[src/rtl/prog_loader_pkg.sv]
// Shared types and constants for the program-memory loader and its RAM.
package prog_loader_pkg;

    localparam int unsigned AddrW    = 6;
    localparam int unsigned DataW    = 8;
    localparam int unsigned MemDepth = 64;

    typedef struct packed {
        logic [AddrW-1:0] phys_addr;
    } addr_t;

    typedef struct packed {
        logic [DataW-1:0] raw_data;
    } data_t;

    typedef enum logic [1:0] {
        OpNop     = 2'b00,
        OpWrite   = 2'b01,
        OpClear   = 2'b10,
        OpIllegal = 2'b11
    } loader_op_e;

    typedef enum logic [2:0] {
        StIdle,
        StLen,
        StData,
        StCsum,
        StClr
    } loader_state_e;

    localparam int unsigned ErrCsum    = 0;
    localparam int unsigned ErrIllegal = 1;
    localparam int unsigned ErrTimeout = 2;

    localparam logic [AddrW-1:0] RegionNormal = 6'h00;
    localparam logic [AddrW-1:0] RegionSwi    = 6'h10;
    localparam logic [AddrW-1:0] RegionExc    = 6'h20;
    localparam logic [AddrW-1:0] RegionHwi    = 6'h30;

    function automatic loader_op_e decode_op(input logic [DataW-1:0] hdr);
        return loader_op_e'(hdr[7:6]);
    endfunction

endpackage

[src/rtl/prog_ram.sv]
// 64x8 program RAM: one synchronous write port, one combinational read port, no reset.
module prog_ram
    import prog_loader_pkg::*;
(
    input  logic             clk,
    input  logic             we,
    input  logic [AddrW-1:0] waddr,
    input  logic [DataW-1:0] wdata,
    input  logic [AddrW-1:0] raddr,
    output logic [DataW-1:0] rdata
);

    logic [DataW-1:0] mem_q [MemDepth];

    always_ff @(posedge clk) begin
        if (we) begin
            mem_q[waddr] <= wdata;
        end
    end

    // Reads see the pre-edge contents when a write targets the same address.
    assign rdata = mem_q[raddr];

endmodule

[src/rtl/prog_loader.sv]
// Byte-stream loader that fills the program RAM and holds the CPU while a frame is in flight.
module prog_loader
    import prog_loader_pkg::*;
#(
    parameter int unsigned TIMEOUT     = 1024,
    parameter logic [7:0]  CLEAR_VALUE = 8'h00
) (
    input  logic       clk,
    input  logic       rst_n,
    input  logic       in_valid,
    input  logic [7:0] in_data,
    output logic       in_ready,
    input  addr_t      rd_addr,
    output data_t      rd_data,
    output logic       cpu_hold,
    output logic       done,
    output logic [2:0] err,
    input  logic       err_clr
);

    localparam int unsigned ToW = (TIMEOUT < 2) ? 1 : $clog2(TIMEOUT + 1);
    localparam logic [ToW-1:0] ToLimit = ToW'(TIMEOUT);

    loader_state_e    state_q, state_d;
    logic [AddrW-1:0] addr_q, addr_d;
    logic [AddrW-1:0] cnt_q, cnt_d;
    logic [7:0]       sum_q, sum_d;
    logic [ToW-1:0]   to_q, to_d;
    logic             done_q, done_d;
    logic [2:0]       err_q, err_d;
    logic [2:0]       err_set;

    logic             accept;
    logic             ram_we;
    logic [DataW-1:0] ram_wdata;
    logic [DataW-1:0] ram_rdata;

    assign accept = in_valid && in_ready;

    always_comb begin
        state_d   = state_q;
        addr_d    = addr_q;
        cnt_d     = cnt_q;
        sum_d     = sum_q;
        to_d      = '0;
        done_d    = 1'b0;
        err_set   = '0;
        ram_we    = 1'b0;
        ram_wdata = in_data;

        unique case (state_q)
            StIdle: begin
                if (accept) begin
                    unique case (decode_op(in_data))
                        OpNop: ;
                        OpWrite: begin
                            addr_d  = in_data[5:0];
                            sum_d   = '0;
                            state_d = StLen;
                        end
                        OpClear: begin
                            addr_d  = '0;
                            state_d = StClr;
                        end
                        OpIllegal: err_set[ErrIllegal] = 1'b1;
                    endcase
                end
            end
            StLen: begin
                if (accept) begin
                    cnt_d   = in_data[5:0];
                    state_d = StData;
                end
            end
            StData: begin
                if (accept) begin
                    ram_we = 1'b1;
                    addr_d = addr_q + 6'd1;
                    sum_d  = sum_q + in_data;
                    if (cnt_q == '0) begin
                        state_d = StCsum;
                    end else begin
                        cnt_d = cnt_q - 6'd1;
                    end
                end
            end
            StCsum: begin
                if (accept) begin
                    err_set[ErrCsum] = (in_data != sum_q);
                    done_d           = 1'b1;
                    state_d          = StIdle;
                end
            end
            StClr: begin
                ram_we    = 1'b1;
                ram_wdata = CLEAR_VALUE;
                addr_d    = addr_q + 6'd1;
                if (addr_q == 6'd63) begin
                    done_d  = 1'b1;
                    state_d = StIdle;
                end
            end
            default: state_d = StIdle;
        endcase

        // Mid-frame starvation watchdog; partial writes are deliberately left in place.
        if ((state_q == StLen || state_q == StData || state_q == StCsum) && !in_valid) begin
            to_d = to_q + ToW'(1);
            if (TIMEOUT != 0 && to_d == ToLimit) begin
                err_set[ErrTimeout] = 1'b1;
                state_d             = StIdle;
                to_d                = '0;
            end
        end

        err_d = (err_clr ? 3'b000 : err_q) | err_set;
    end

    always_ff @(posedge clk or negedge rst_n) begin
        if (!rst_n) begin
            state_q <= StIdle;
            addr_q  <= '0;
            cnt_q   <= '0;
            sum_q   <= '0;
            to_q    <= '0;
            done_q  <= 1'b0;
            err_q   <= '0;
        end else begin
            state_q <= state_d;
            addr_q  <= addr_d;
            cnt_q   <= cnt_d;
            sum_q   <= sum_d;
            to_q    <= to_d;
            done_q  <= done_d;
            err_q   <= err_d;
        end
    end

    assign in_ready = (state_q != StClr);
    assign cpu_hold = (state_q != StIdle);
    assign done     = done_q;
    assign err      = err_q;
    assign rd_data  = data_t'(ram_rdata);

    prog_ram u_ram (
        .clk   (clk),
        .we    (ram_we),
        .waddr (addr_q),
        .wdata (ram_wdata),
        .raddr (rd_addr.phys_addr),
        .rdata (ram_rdata)
    );

endmodule

[config.mk]
export PLATFORM = ihp-sg13g2
export DESIGN_NAME = prog_loader
export DESIGN_NICKNAME = d
export VERILOG_FILES = /design/src/rtl/prog_loader_pkg.sv /design/src/rtl/prog_ram.sv /design/src/rtl/prog_loader.sv
export SDC_FILE = /design/constraint.sdc
export NUM_CORES = 1
export LEC_CHECK = 0
export BUFFER_PORTS_ARGS = -buffer_cell sg13g2_buf_2
export CAP_MARGIN = 30
export CORE_AREA = 17 17 347 350
export CTS_CLUSTER_DIAMETER = 30
export DETAILED_ROUTE_END_ITERATION = 10
export DIE_AREA = 0 0 364 367
export GPL_ROUTABILITY_DRIVEN = 0
export GPL_TIMING_DRIVEN = 0
export PLACE_DENSITY = 0.67
export SKIP_LAST_GASP = 1
export SYNTH_ARGS = -nofsm -noshare
export SYNTH_HDL_FRONTEND = slang
export SYNTH_SLANG_ARGS = --single-unit
export TNS_END_PERCENT = 20
[constraint.sdc]
create_clock -name clk -period 3.7 [get_ports clk]
set_input_delay 0.185 -clock clk [delete_from_list [all_inputs] [get_ports clk]]
set_output_delay 0.185 -clock clk [all_outputs]
set_load 0.02 [all_outputs]
==> results of run 1 <==
## cells by family after synthesis
group | Yosys count | synth area share, %
muxes | 683 | 32.1
AOI/OAI and AO/OA | 81 | 1.64
and+or+nand+nor | 254 | 4.58
xor gates and xnor gates | 19 | 0.568
DFF | 550 | 55.5
other | 1 | 0.0149
buffers and inverters | 239 | 5.60
## cell usage in the layout, fill, tap and decap left out, types with 6 or more instances in the layout
cell,count
a21oi_1,20
a22oi_1,8
and2_1,18
buf_1,160
buf_16,211
buf_2,126
buf_4,53
buf_8,43
dfrbpq_1,550
dlygate4sd3_1,8
inv_1,52
inv_2,34
mux2_1,522
mux4_1,160
nand2_1,69
nand2b_1,24
nand3_1,22
nand4_1,8
nor2_1,49
nor2_2,18
nor2b_1,12
o21ai_1,43
or2_1,6
tiehi,512
xnor2_1,10
xor2_1,9
## layout make-up
cell class,count,area [um^2],share of cell area (%)
Clock inverter,81,524,0.820
Timing Repair Buffer,140,1120,1.75
Sequential cell,550,26900,42.2
Clock buffer,231,10000,15.6
Multi-Input combinational cell,1037,18900,29.6
Antenna cell,1,5.44,0.00852
Buffer,230,2670,4.18
Tie cell,512,3720,5.81
Inverter,9,49.0,0.0766
## critical path, delay by kind of cell
| family | cells | cell delay (ns) |
|---|---|---|
| buffers and inverters | 8 | 1.99 |
| muxes | 3 | 0.84 |
## power by group through the flow
stage          clock network (mW)  logic, mW  registers [mW]
2_1_floorplan                   0       2.58            10.9
3_3_place_gp                    0       3.34            11.1
3_5_place_dp                    0       3.62            11.2
4_1_cts                      11.7       3.68            11.1
5_1_grt                      12.0       3.97            11.2
6_report                     11.7       3.71            11.1
## metal layers
metal	global-route usage [%]	vias to the layer above	wire length (um)
Metal1	-	8519	-
Metal2	26.8	8429	58100
Metal3	18.0	402	51400
Metal4	0.492	16	4070
Metal5	0.219	-	637
## stage by stage
| step | hold WS (ns) | power [mW] | utilization, % | setup WS (ns) | area [um^2] |
|---|---|---|---|---|---|
| after global routing | 0.117 | 27.2 | 59.0 | 0.338 | 63900 |
| after CTS | 0.0622 | 26.5 | 59.0 | 0.461 | 63900 |
| final | 0.136 | 26.5 | 59.0 | 0.466 | 63900 |
| after floorplan | 0.270 | 13.5 | - | 2.12 | 52300 |
| after global placement | 0.279 | 14.4 | 48.4 | 1.34 | 52400 |
| after detailed placement | 0.285 | 14.8 | 49.2 | 0.462 | 53300 |
## timing repair
item	CTS	global route
hold buffers	8	0
hold endpoints to repair	14	0
endpoints found under the setup margin	0	0
gates resized for setup	0	0
## cell usage after synthesis, types with 8 or more instances
master	n
a21oi_1	20
a22oi_1	8
and2_1	18
buf_1	44
buf_2	110
buf_4	53
buf_8	21
dfrbpq_1	550
inv_1	9
mux2_1	522
mux4_1	160
nand2_1	69
nand2b_1	24
nand3_1	22
nand4_1	8
nor2_1	49
nor2_2	18
nor2b_1	12
o21ai_1	43
xnor2_1	10
xor2_1	9
## flip-flops by register name, indices dropped and copies added (netlist names)
| register | count |
|---|---|
| done | 1 |
| err | 3 |
| sum_q | 8 |
| to_q | 11 |
| u_ram.mem_q | 512 |
| cnt_q | 6 |
| state_q | 3 |
| addr_q | 6 |
## how the worst min path moves through the flow
stage / start / endpoint / slack (ns) / depth (start not counted)
finish: in_data[6] / state_q[2]$_DFF_PN0_ / 0.14 / 3
CTS: in_data[6] / state_q[2]$_DFF_PN0_ / 0.06 / 3
detailed placement: err[1]$_DFF_PN0_ / err[1]$_DFF_PN0_ / 0.29 / 2
floorplan: to_q[10]$_DFF_PN0_ / to_q[10]$_DFF_PN0_ / 0.27 / 1
global placement: to_q[10]$_DFF_PN0_ / to_q[10]$_DFF_PN0_ / 0.28 / 1
global route: in_data[7] / sum_q[7]$_DFFE_PN0P_ / 0.12 / 4
==> metrics.csv, run 1 <==
stage;metric;value;unit
setup_path;crit_path_end_kind;output port;
setup_path;timing.rr.start;state_q[1]$_DFF_PN0_;
global_routing;grt_max_degree;17;
die;taps;0;
pwr;clkPwrFrac;44.0;%
timing;tightest_slew;0.748;ns
layout;drive_above_1_share;18.0;%
synth;synth_flop_cell;dfrbpq_1;
timing;tns;0;ns
timing;maxSlewViolCount;0;
global_routing;antenna_found_initial;0;
timing;setup_violations;0;
die;chipHeight;367;um
timing;post-route-period-util;87.4;%
die;io_pins;32;
die;initial_core_util;44.8;%
clocking;cts.sinks;550;
status;violations;max-fanout violations;
global_routing;grt_pass1_vias;18435;
setup_path;reg2reg_to;u_ram.mem_q[12][2]$_DFFE_PP_;
global_routing;grt_util_all_layers;11.2;%
clocking;clk_latency;0.41;ns
clocking;cts.clk_slew.worst_paths;0.02;ns
synth;ys.warnings.count;1;
route;drt_wl_total;114000;um
layout;fillCellCount;5042;
route;drtPass1Iterations;5;
timing;post-route-min-period;3.23;ns
synth;ys_top_cells_by_area;dfrbpq_1 (55%), mux2_1 (20%), mux4_1 (13%);
placed_design;dp.cells;2470;
layout;post_layout_nonfiller_instances;2791;
clocking;tritoncts;built;
setup_path;r2r_slack;1.29;ns
die;rows;87;
run;cap_violations;0;
setup_path;r2r_cells;12;
pwr;p_leak;3370;nW
route;viasPerCell;6.22;
timing;hold_viol_final;0;
die;dieArea;0.134;mm^2
pwr;swShare;20.2;%
worst_hold_path;hold_path.class;primary input to flop;
synth;synth_cell_type_count;41;
die;die_w;364;um
timing;fin_skew;0.0264;ns
setup_path;worst_path_largest_cell_delay;0.51;ns
setup_path;worst_path_max_delay_cell;buf_1;
setup_path;crit_path_max_fanout;8;
placed_design;port_buffers;16;
clocking;htree_levels;5;
setup_path;start_kind;primary input;
synth;yosysTopAreaCellShare;55.5;%
global_routing;globalRouteOverflowTotal;0;
setup_path;required;3.51;ns
setup_path;crit_chain;buf_1, buf_2, buf_1, buf_2, buf_1, buf_2, buf_1, mux4_1, mux4_1, mux4_1, buf_2;
timing;rsz0062_at_grt;false;
pwr;p_int;21.1;mW
route;wire_per_inst;40.9;um
setup_path;path_class;primary input to output port;
pwr;power_frac_comb;14.0;%
layout;synthToLayoutAreaGrowth;31.6;%
synth;syn_area_per_cell;26.6;um^2
layout;layout.nets;2694;
timing;maxSlewHeadroom;70.2;%
die;core-area;0.108;mm^2
route;drc;0;
synth;yosys.area.top_type;dfrbpq_1;
global_routing;grt_pass1_wl;162000;um
synth;ys_ff_latch;550;
synth;ys_seq_area_share;55.5;%
status;status;complete, but fails checks;
setup_path;critPathArrivalTime;3.05;ns
setup_path;endpoint;rd_data[3];
clocking;root_buffer;buf_16;
clocking;cts_setup_buffers;0;
synth;netlist_area;0.0486;mm^2
setup_path;crit_start;rd_addr[0];
pwr;switchingPower;5.37;mW
route;via_count;17366;
pwr;ir_drop;7.10;mV
placed_design;hpwl;84400;um
timing;drv_fanout;1;
route;dr.first_iter.drc_count;1054;
pwr;p_per_area;415;mW/mm^2
route;ant_nets;0;
pwr;seqPwrFrac;42.0;%
clocking;cts_max_path_buffers;4;
clocking;cts_buffers;196;
timing;max_freq;309;MHz
synth;syn_inst;1827;
Note: power is estimated with default switching activity, not from simulation.
==> inputs of run 2 (changes only) <==
CELL_PAD_IN_SITES_DETAIL_PLACEMENT = 1   (was not set)
CELL_PAD_IN_SITES_GLOBAL_PLACEMENT = 1   (was not set)
PLACE_DENSITY = 0.74   (was 0.67)
==> run 2 against run 1 <==
Compared with the run above: largest power group unchanged; wire length increased by 12%; non-clock buffer count decreased by 1; highest routed layer unchanged; register-to-register slack gained 0.04 ns; core utilization up 0.86 points; via count rose by 2.2%; clock skew down 0.014 ns; the flow still finishes with violations (max-fanout violations); critical path depth stayed put; setup slack got worse by 0.23 ns; critical endpoint unchanged; design area up 1.5%.
==> metrics.csv, run 2 (synthesis gave the netlist of run 1 again) <==
stage;metric;value;unit;change
worst_hold_path;hold_path.class;primary input to flop;;
setup_path;worst_path_largest_cell_delay;0.52;ns;about the same
clocking;cts_buffers;218;;+11%
die;io_pins;32;;unchanged
route;route.metal3.wl;54200;um;+5.4%
route;route.metal4.wl;4770;um;+17%
timing;max_freq;289;MHz;-6.6%
timing;maxSlewViolCount;0;;unchanged
timing;fin_skew;0.0125;ns;-0.0139 ns
timing;tightest_slew;0.759;ns;+0.0109 ns
timing;hold_viol_final;0;;unchanged
timing;setup_violations;0;;unchanged
pwr;p_per_area;427;mW/mm^2;+2.9%
global_routing;globalRouteOverflowTotal;0;;unchanged
timing;post-route-period-util;93.6;%;+6.2 points
clocking;cts.clk_slew.worst_paths;0.02;ns;about the same
setup_path;crit_path_end_kind;output port;;
status;status;complete, but fails checks;;
die;core-area;0.108;mm^2;unchanged
layout;largest_register;u_ram.mem_q;;
setup_path;critPathArrivalTime;3.28;ns;+0.23 ns
clocking;clk_latency;0.41;ns;about the same
die;chipHeight;367;um;unchanged
route;drtPass1Iterations;5;;unchanged
pwr;switchingPower;5.77;mW;+7.6%
clocking;htree_levels;5;;unchanged
clocking;cts_max_path_buffers;4;;unchanged
timing;tns;0;ns;unchanged
global_routing;grt_pass1_vias;18956;;+2.8%
pwr;p_int;21.9;mW;+3.7%
route;ant_nets;0;;unchanged
setup_path;crit_buf_inv;8;;unchanged
clocking;cts.sinks;550;;unchanged
route;metal2_length;68200;um;+17%
run;cap_violations;0;;unchanged
timing;maxSlewHeadroom;69.7;%;-0.44 points
setup_path;path_class;primary input to output port;;
layout;diodes;0;;-1
clocking;tritoncts;built;;
pwr;clkPwrFrac;45.7;%;+1.7 points
die;rows;87;;unchanged
layout;layout_commonest_cell;dfrbpq_1;;
setup_path;crit_family;buffers and inverters;;
layout;top_regs;u_ram.mem_q: 512 flops, to_q: 11 flops, sum_q: 8 flops;;
global_routing;grt_max_degree;17;;unchanged
clocking;cts_setup_buffers;0;;unchanged
pwr;power_frac_comb;13.9;%;about the same
layout;layout_common_cells;dfrbpq_1 (550), mux2_1 (522), tiehi (512), buf_16 (229), buf_1 (161);;
setup_path;required;3.51;ns;about the same
clocking;cts_resized;0;;unchanged
route;via_count;17755;;+2.2%
timing;drv_fanout;1;;unchanged
route;wire_per_inst;45.2;um;+10%
placed_design;port_buffers;16;;unchanged
pwr;swShare;20.8;%;+0.60 points
die;taps;0;;unchanged
status;violations;max-fanout violations;;
route;drt_wl_total;128000;um;+12%
layout;synthToLayoutAreaGrowth;33.5;%;
setup_path;crit_path_max_fanout;8;;unchanged
placed_design;hpwl;91500;um;+8.4%
global_routing;antenna_found_initial;0;;unchanged
route;drc;0;;unchanged
layout;largest_reg_flops;512;;unchanged
die;initial_core_util;44.8;%;unchanged
timing;holdWs;0.0644;ns;-0.0720 ns
die;dieArea;0.134;mm^2;unchanged
setup_path;start_kind;primary input;;
die;die_w;364;um;unchanged
pwr;seqPwrFrac;40.3;%;-1.7 points
timing;post-route-min-period;3.46;ns;+0.229 ns
setup_path;worst_path_max_delay_cell;buf_1;;
layout;drive_above_1_share;18.8;%;+0.82 points
timing;rsz0062_at_grt;false;;
setup_path;crit_chain;buf_1, buf_2, buf_1, buf_2, buf_1, buf_2, buf_1, mux4_1, mux4_1, mux4_1, buf_2;;
layout;layout.nets;2715;;+0.78%
global_routing;grt_util_all_layers;12.4;%;+1.2 points
pwr;ir_drop;8.74;mV;+23%
pwr;p_leak;3070;nW;-8.9%
route;viasPerCell;6.29;;+1.1%
global_routing;grt_pass1_wl;178000;um;+9.8%
route;dr.first_iter.drc_count;1009;;-4.3%
clocking;root_buffer;buf_16;;
==> run 2: power by group through the flow <==
stage | combinational (mW) | sequential, mW | clock, mW
2_1_floorplan | 2.58 | 10.9 | 0
3_3_place_gp | 3.42 | 11.1 | 0
3_5_place_dp | 3.74 | 11.2 | 0
4_1_cts | 3.81 | 11.2 | 12.6
5_1_grt | 4.11 | 11.3 | 13.0
6_report | 3.86 | 11.2 | 12.7
==> run 2: routing by layer <==
layer / vias up / share of wire, % / GRT usage, %
Metal1: 8597 / - / -
Metal3: 427 / 42 / 19.0
Metal5: - / 0.35 / 0.120
Metal2: 8714 / 53 / 30.9
Metal4: 17 / 3.7 / 0.890
==> run 2: layout make-up <==
class,instances,area [um^2]
Fill cell,5859,43400
Sequential cell,550,26900
Multi-Input combinational cell,1037,18900
Clock buffer,252,10900
Tie cell,512,3720
Buffer,230,2670
Timing Repair Buffer,139,1090
Clock inverter,93,601
Inverter,9,49.0
==> run 2: path summary, 6_finish.rpt <==
kind	startpoint	end	slack, ns	depth (start not counted)
setup / recovery	rd_addr[0]	rd_data[3]	0.24	11
hold / removal	in_data[3]	cnt_q[3]$_DFFE_PN0P_	0.06	3
setup reg to reg	state_q[1]$_DFF_PN0_	u_ram.mem_q[9][1]$_DFFE_PP_	1.33	12
hold reg to reg	to_q[10]$_DFF_PN0_	to_q[10]$_DFF_PN0_	0.30	1
max in group asynchronous	rst_n	to_q[2]$_DFF_PN0_	2.56	5
min in group asynchronous	rst_n	sum_q[7]$_DFFE_PN0P_	0.34	2
==> run 2: what timing repair did <==
item	in CTS	in global routing
setup endpoints to repair	0	0
endpoints found under the hold margin	9	0
hold buffers	6	0
==> run 2: metrics by stage <==
stage	power (mW)	cell area (um^2)	worst slack, ns	instances	util [%]
after detailed placement	14.9	53300	0.366	2471	49.2
after floorplan	13.5	52300	2.12	2338	-
final	27.7	64800	0.237	2822	59.9
after global placement	14.5	52400	1.23	2354	48.4
after CTS	27.6	64800	0.275	2822	59.9
after global routing	28.4	64800	0.154	2822	59.9
==> run 2: tightest hold or removal path, cell delays in order <==
cell and delay, ns:
buf_8 0.08, o21ai_1 0.10, a22oi_1 0.07
==> inputs of run 3 (changes only) <==
BUFFER_PORTS_ARGS = not set   (was -buffer_cell sg13g2_buf_2)
CORE_AREA = 17 17 296 410   (was 17 17 347 350)
DIE_AREA = 0 0 313 427   (was 0 0 364 367)
DONT_BUFFER_PORTS = 1   (was not set)
==> run 3 against run 2 <==
Compared with the run above: the run still ends with max-fanout violations unresolved; die area barely moved; non-clock buffer count down 15; sequential power barely moved; design area is 4.2% lower; total power down 9.7%; combinational power down 3%; global-route usage is 0.91 points lower; first-iteration DRC count is 5.9% lower; final cell count is 3.8% lower; wire length shrank 7.3%; fmax grew 7.5%; highest routed layer unchanged.
==> metrics.csv, run 3 (synthesis gave the netlist of run 1 again) <==
stage;metric;value;unit;change
clocking;clk_latency;0.41;ns;about the same
placed_design;hpwl;87600;um;-4.3%
layout;layout_commonest_cell;dfrbpq_1;;
placed_design;dp.cells;2449;;-0.89%
clocking;cts_buffers;176;;-19%
worst_hold_path;hold_path.class;primary input to flop;;
layout;top_regs;u_ram.mem_q: 512 flops, to_q: 11 flops, sum_q: 8 flops;;
die;die_w;313;um;-14%
placed_design;pre_cts_ws;0.511;ns;+0.145 ns
run;cap_violations;0;;unchanged
route;wire_per_inst;43.5;um;-3.6%
route;drc;0;;unchanged
global_routing;globalRouteOverflowTotal;0;;unchanged
setup_path;cpMostUsedCell;buf_1;;
setup_path;critPathArrivalTime;3.04;ns;-0.24 ns
layout;largest_register;u_ram.mem_q;;
die;rows;103;;+18%
timing;maxSlewViolCount;0;;unchanged
route;drt_wl_total;118000;um;-7.3%
timing;worst_slack;0.480;ns;+0.242 ns
setup_path;path_class;primary input to output port;;
die;taps;0;;unchanged
pwr;p_leak;3200;nW;+4.2%
setup_path;crit_path_max_fanout;8;;unchanged
layout;synthToLayoutAreaGrowth;28.0;%;
layout;layout.nets;2658;;-2.1%
setup_path;required;3.51;ns;about the same
route;viasPerCell;6.33;;+0.62%
global_routing;grt_pass1_wl;167000;um;-6.2%
timing;maxSlewHeadroom;70.8;%;+1.0 points
route;via_count;17187;;-3.2%
placed_design;port_buffers;0;;-16
timing;max_freq;311;MHz;+7.5%
route;dr.first_iter.drc_count;949;;-5.9%
timing;hold_viol_final;0;;unchanged
layout;finalCoreUtilization;57.3;%;-2.6 points
timing;rsz0062_at_grt;false;;
layout;layout_common_cells;dfrbpq_1 (550), mux2_1 (522), tiehi (512), buf_16 (181), buf_1 (161);;
route;drtPass1Iterations;5;;unchanged
setup_path;crit_chain;buf_1, buf_2, buf_1, buf_2, buf_1, buf_2, buf_1, mux4_1, mux4_1, mux4_1;;
pwr;p_per_area;402;mW/mm^2;-5.8%
setup_path;crit_path_end_kind;output port;;
layout;fillCellCount;5992;;+2.3%
timing;setup_violations;0;;unchanged
clocking;cts.clk_slew.worst_paths;0.02;ns;about the same
route;ant_nets;0;;unchanged
clocking;tritoncts;built;;
status;violations;max-fanout violations;;
timing;drv_fanout;1;;unchanged
global_routing;antenna_found_initial;3;;+3
pwr;ir_drop;6.57;mV;-25%
global_routing;grt_pass1_vias;18358;;-3.2%
timing;fin_skew;0.0274;ns;+0.0149 ns
layout;diodes;0;;unchanged
timing;tightest_slew;0.733;ns;-0.0260 ns
status;status;complete, but fails checks;;
clocking;cts.sinks;550;;unchanged
timing;post-route-min-period;3.22;ns;-0.242 ns
setup_path;worst_path_max_delay_cell;buf_1;;
die;io_pins;32;;unchanged
clocking;root_buffer;buf_16;;
die;chipHeight;427;um;+16%
timing;post-route-period-util;87.0;%;-6.6 points
setup_path;start_kind;primary input;;
setup_path;worst_path_largest_cell_delay;0.43;ns;-0.09 ns
die;initial_core_util;44.8;%;about the same
layout;drive_above_1_share;16.4;%;-2.4 points
die;dieArea;0.134;mm^2;about the same
die;core-area;0.108;mm^2;about the same
layout;largest_reg_flops;512;;unchanged
timing;tns;0;ns;unchanged
global_routing;grt_max_degree;39;;+22
clocking;cts_max_path_buffers;4;;unchanged
clocking;htree_levels;5;;unchanged
clocking;cts_setup_buffers;0;;unchanged
global_routing;grt_util_all_layers;11.5;%;-0.91 points
layout;post_layout_nonfiller_instances;2715;;-3.8%
[run 3: cell count changes in the layout (fill, tap and decap cells not counted), sizes merged]
cell	before	now
buf	615	542
dlygate4sd3	6	7
inv	102	67
[run 3: final timing paths]
path / start / to / slack (ns) / cells after the start
hold / removal: in_valid / state_q[1]$_DFF_PN0_ / 0.06 / 4
min in group asynchronous: rst_n / addr_q[5]$_DFFE_PN0P_ / 0.56 / 2
max in group asynchronous: rst_n / to_q[2]$_DFF_PN0_ / 2.68 / 4
setup reg to reg: state_q[1]$_DFF_PN0_ / u_ram.mem_q[56][2]$_DFFE_PP_ / 1.22 / 12
hold reg to reg: to_q[10]$_DFF_PN0_ / to_q[10]$_DFF_PN0_ / 0.29 / 1
setup / recovery: rd_addr[0] / rd_data[6] / 0.48 / 10
[run 3: layout make-up]
cell class                      count  area [um^2]  share of cell area (%)
Sequential cell                   550        26900                    43.4
Multi-Input combinational cell   1037        18900                    30.4
Clock buffer                      195         8500                    13.7
Tie cell                          512         3720                    5.98
Buffer                            230         2670                    4.30
Timing Repair Buffer              124          963                    1.55
Clock inverter                     58          408                   0.657
Inverter                            9         49.0                  0.0788
[run 3: critical path: cells and delay by family]
family	cells	cell delay, ns
buffers and inverters	7	1.95
muxes	3	0.90
[run 3: per-stage QoR]
stage / cell area, um^2 / hold slack [ns] / power [mW]
floorplan: 52300 / 0.270 / 13.5
global placement: 52300 / 0.280 / 14.5
detailed placement: 53100 / 0.290 / 14.9
CTS: 62100 / 0.00396 / 25.0
global route: 62100 / 0.0130 / 25.7
finish: 62100 / 0.0613 / 25.0
[run 3: power by group]
| part | switching (mW) | total (mW) | internal (mW) |
|---|---|---|---|
| combinational | 1.85 | 3.73 | 1.89 |
| sequential | 0.613 | 11.1 | 10.5 |
| clock | 2.71 | 10.1 | 7.41 |
[run 3: layer usage]
| metal | vias up | GRT usage (%) | wire (um) |
|---|---|---|---|
| Metal4 | 6 | 0.300 | 3090 |
| Metal5 | - | 0.0359 | 132 |
| Metal2 | 8434 | 30.6 | 68400 |
| Metal1 | 8432 | - | - |
| Metal3 | 315 | 16.4 | 46600 |
[run 3: repair_timing]
item	4_1_cts	5_1_grt
endpoints found under the hold margin	49	0
hold buffers	7	0
resized for setup	0	0
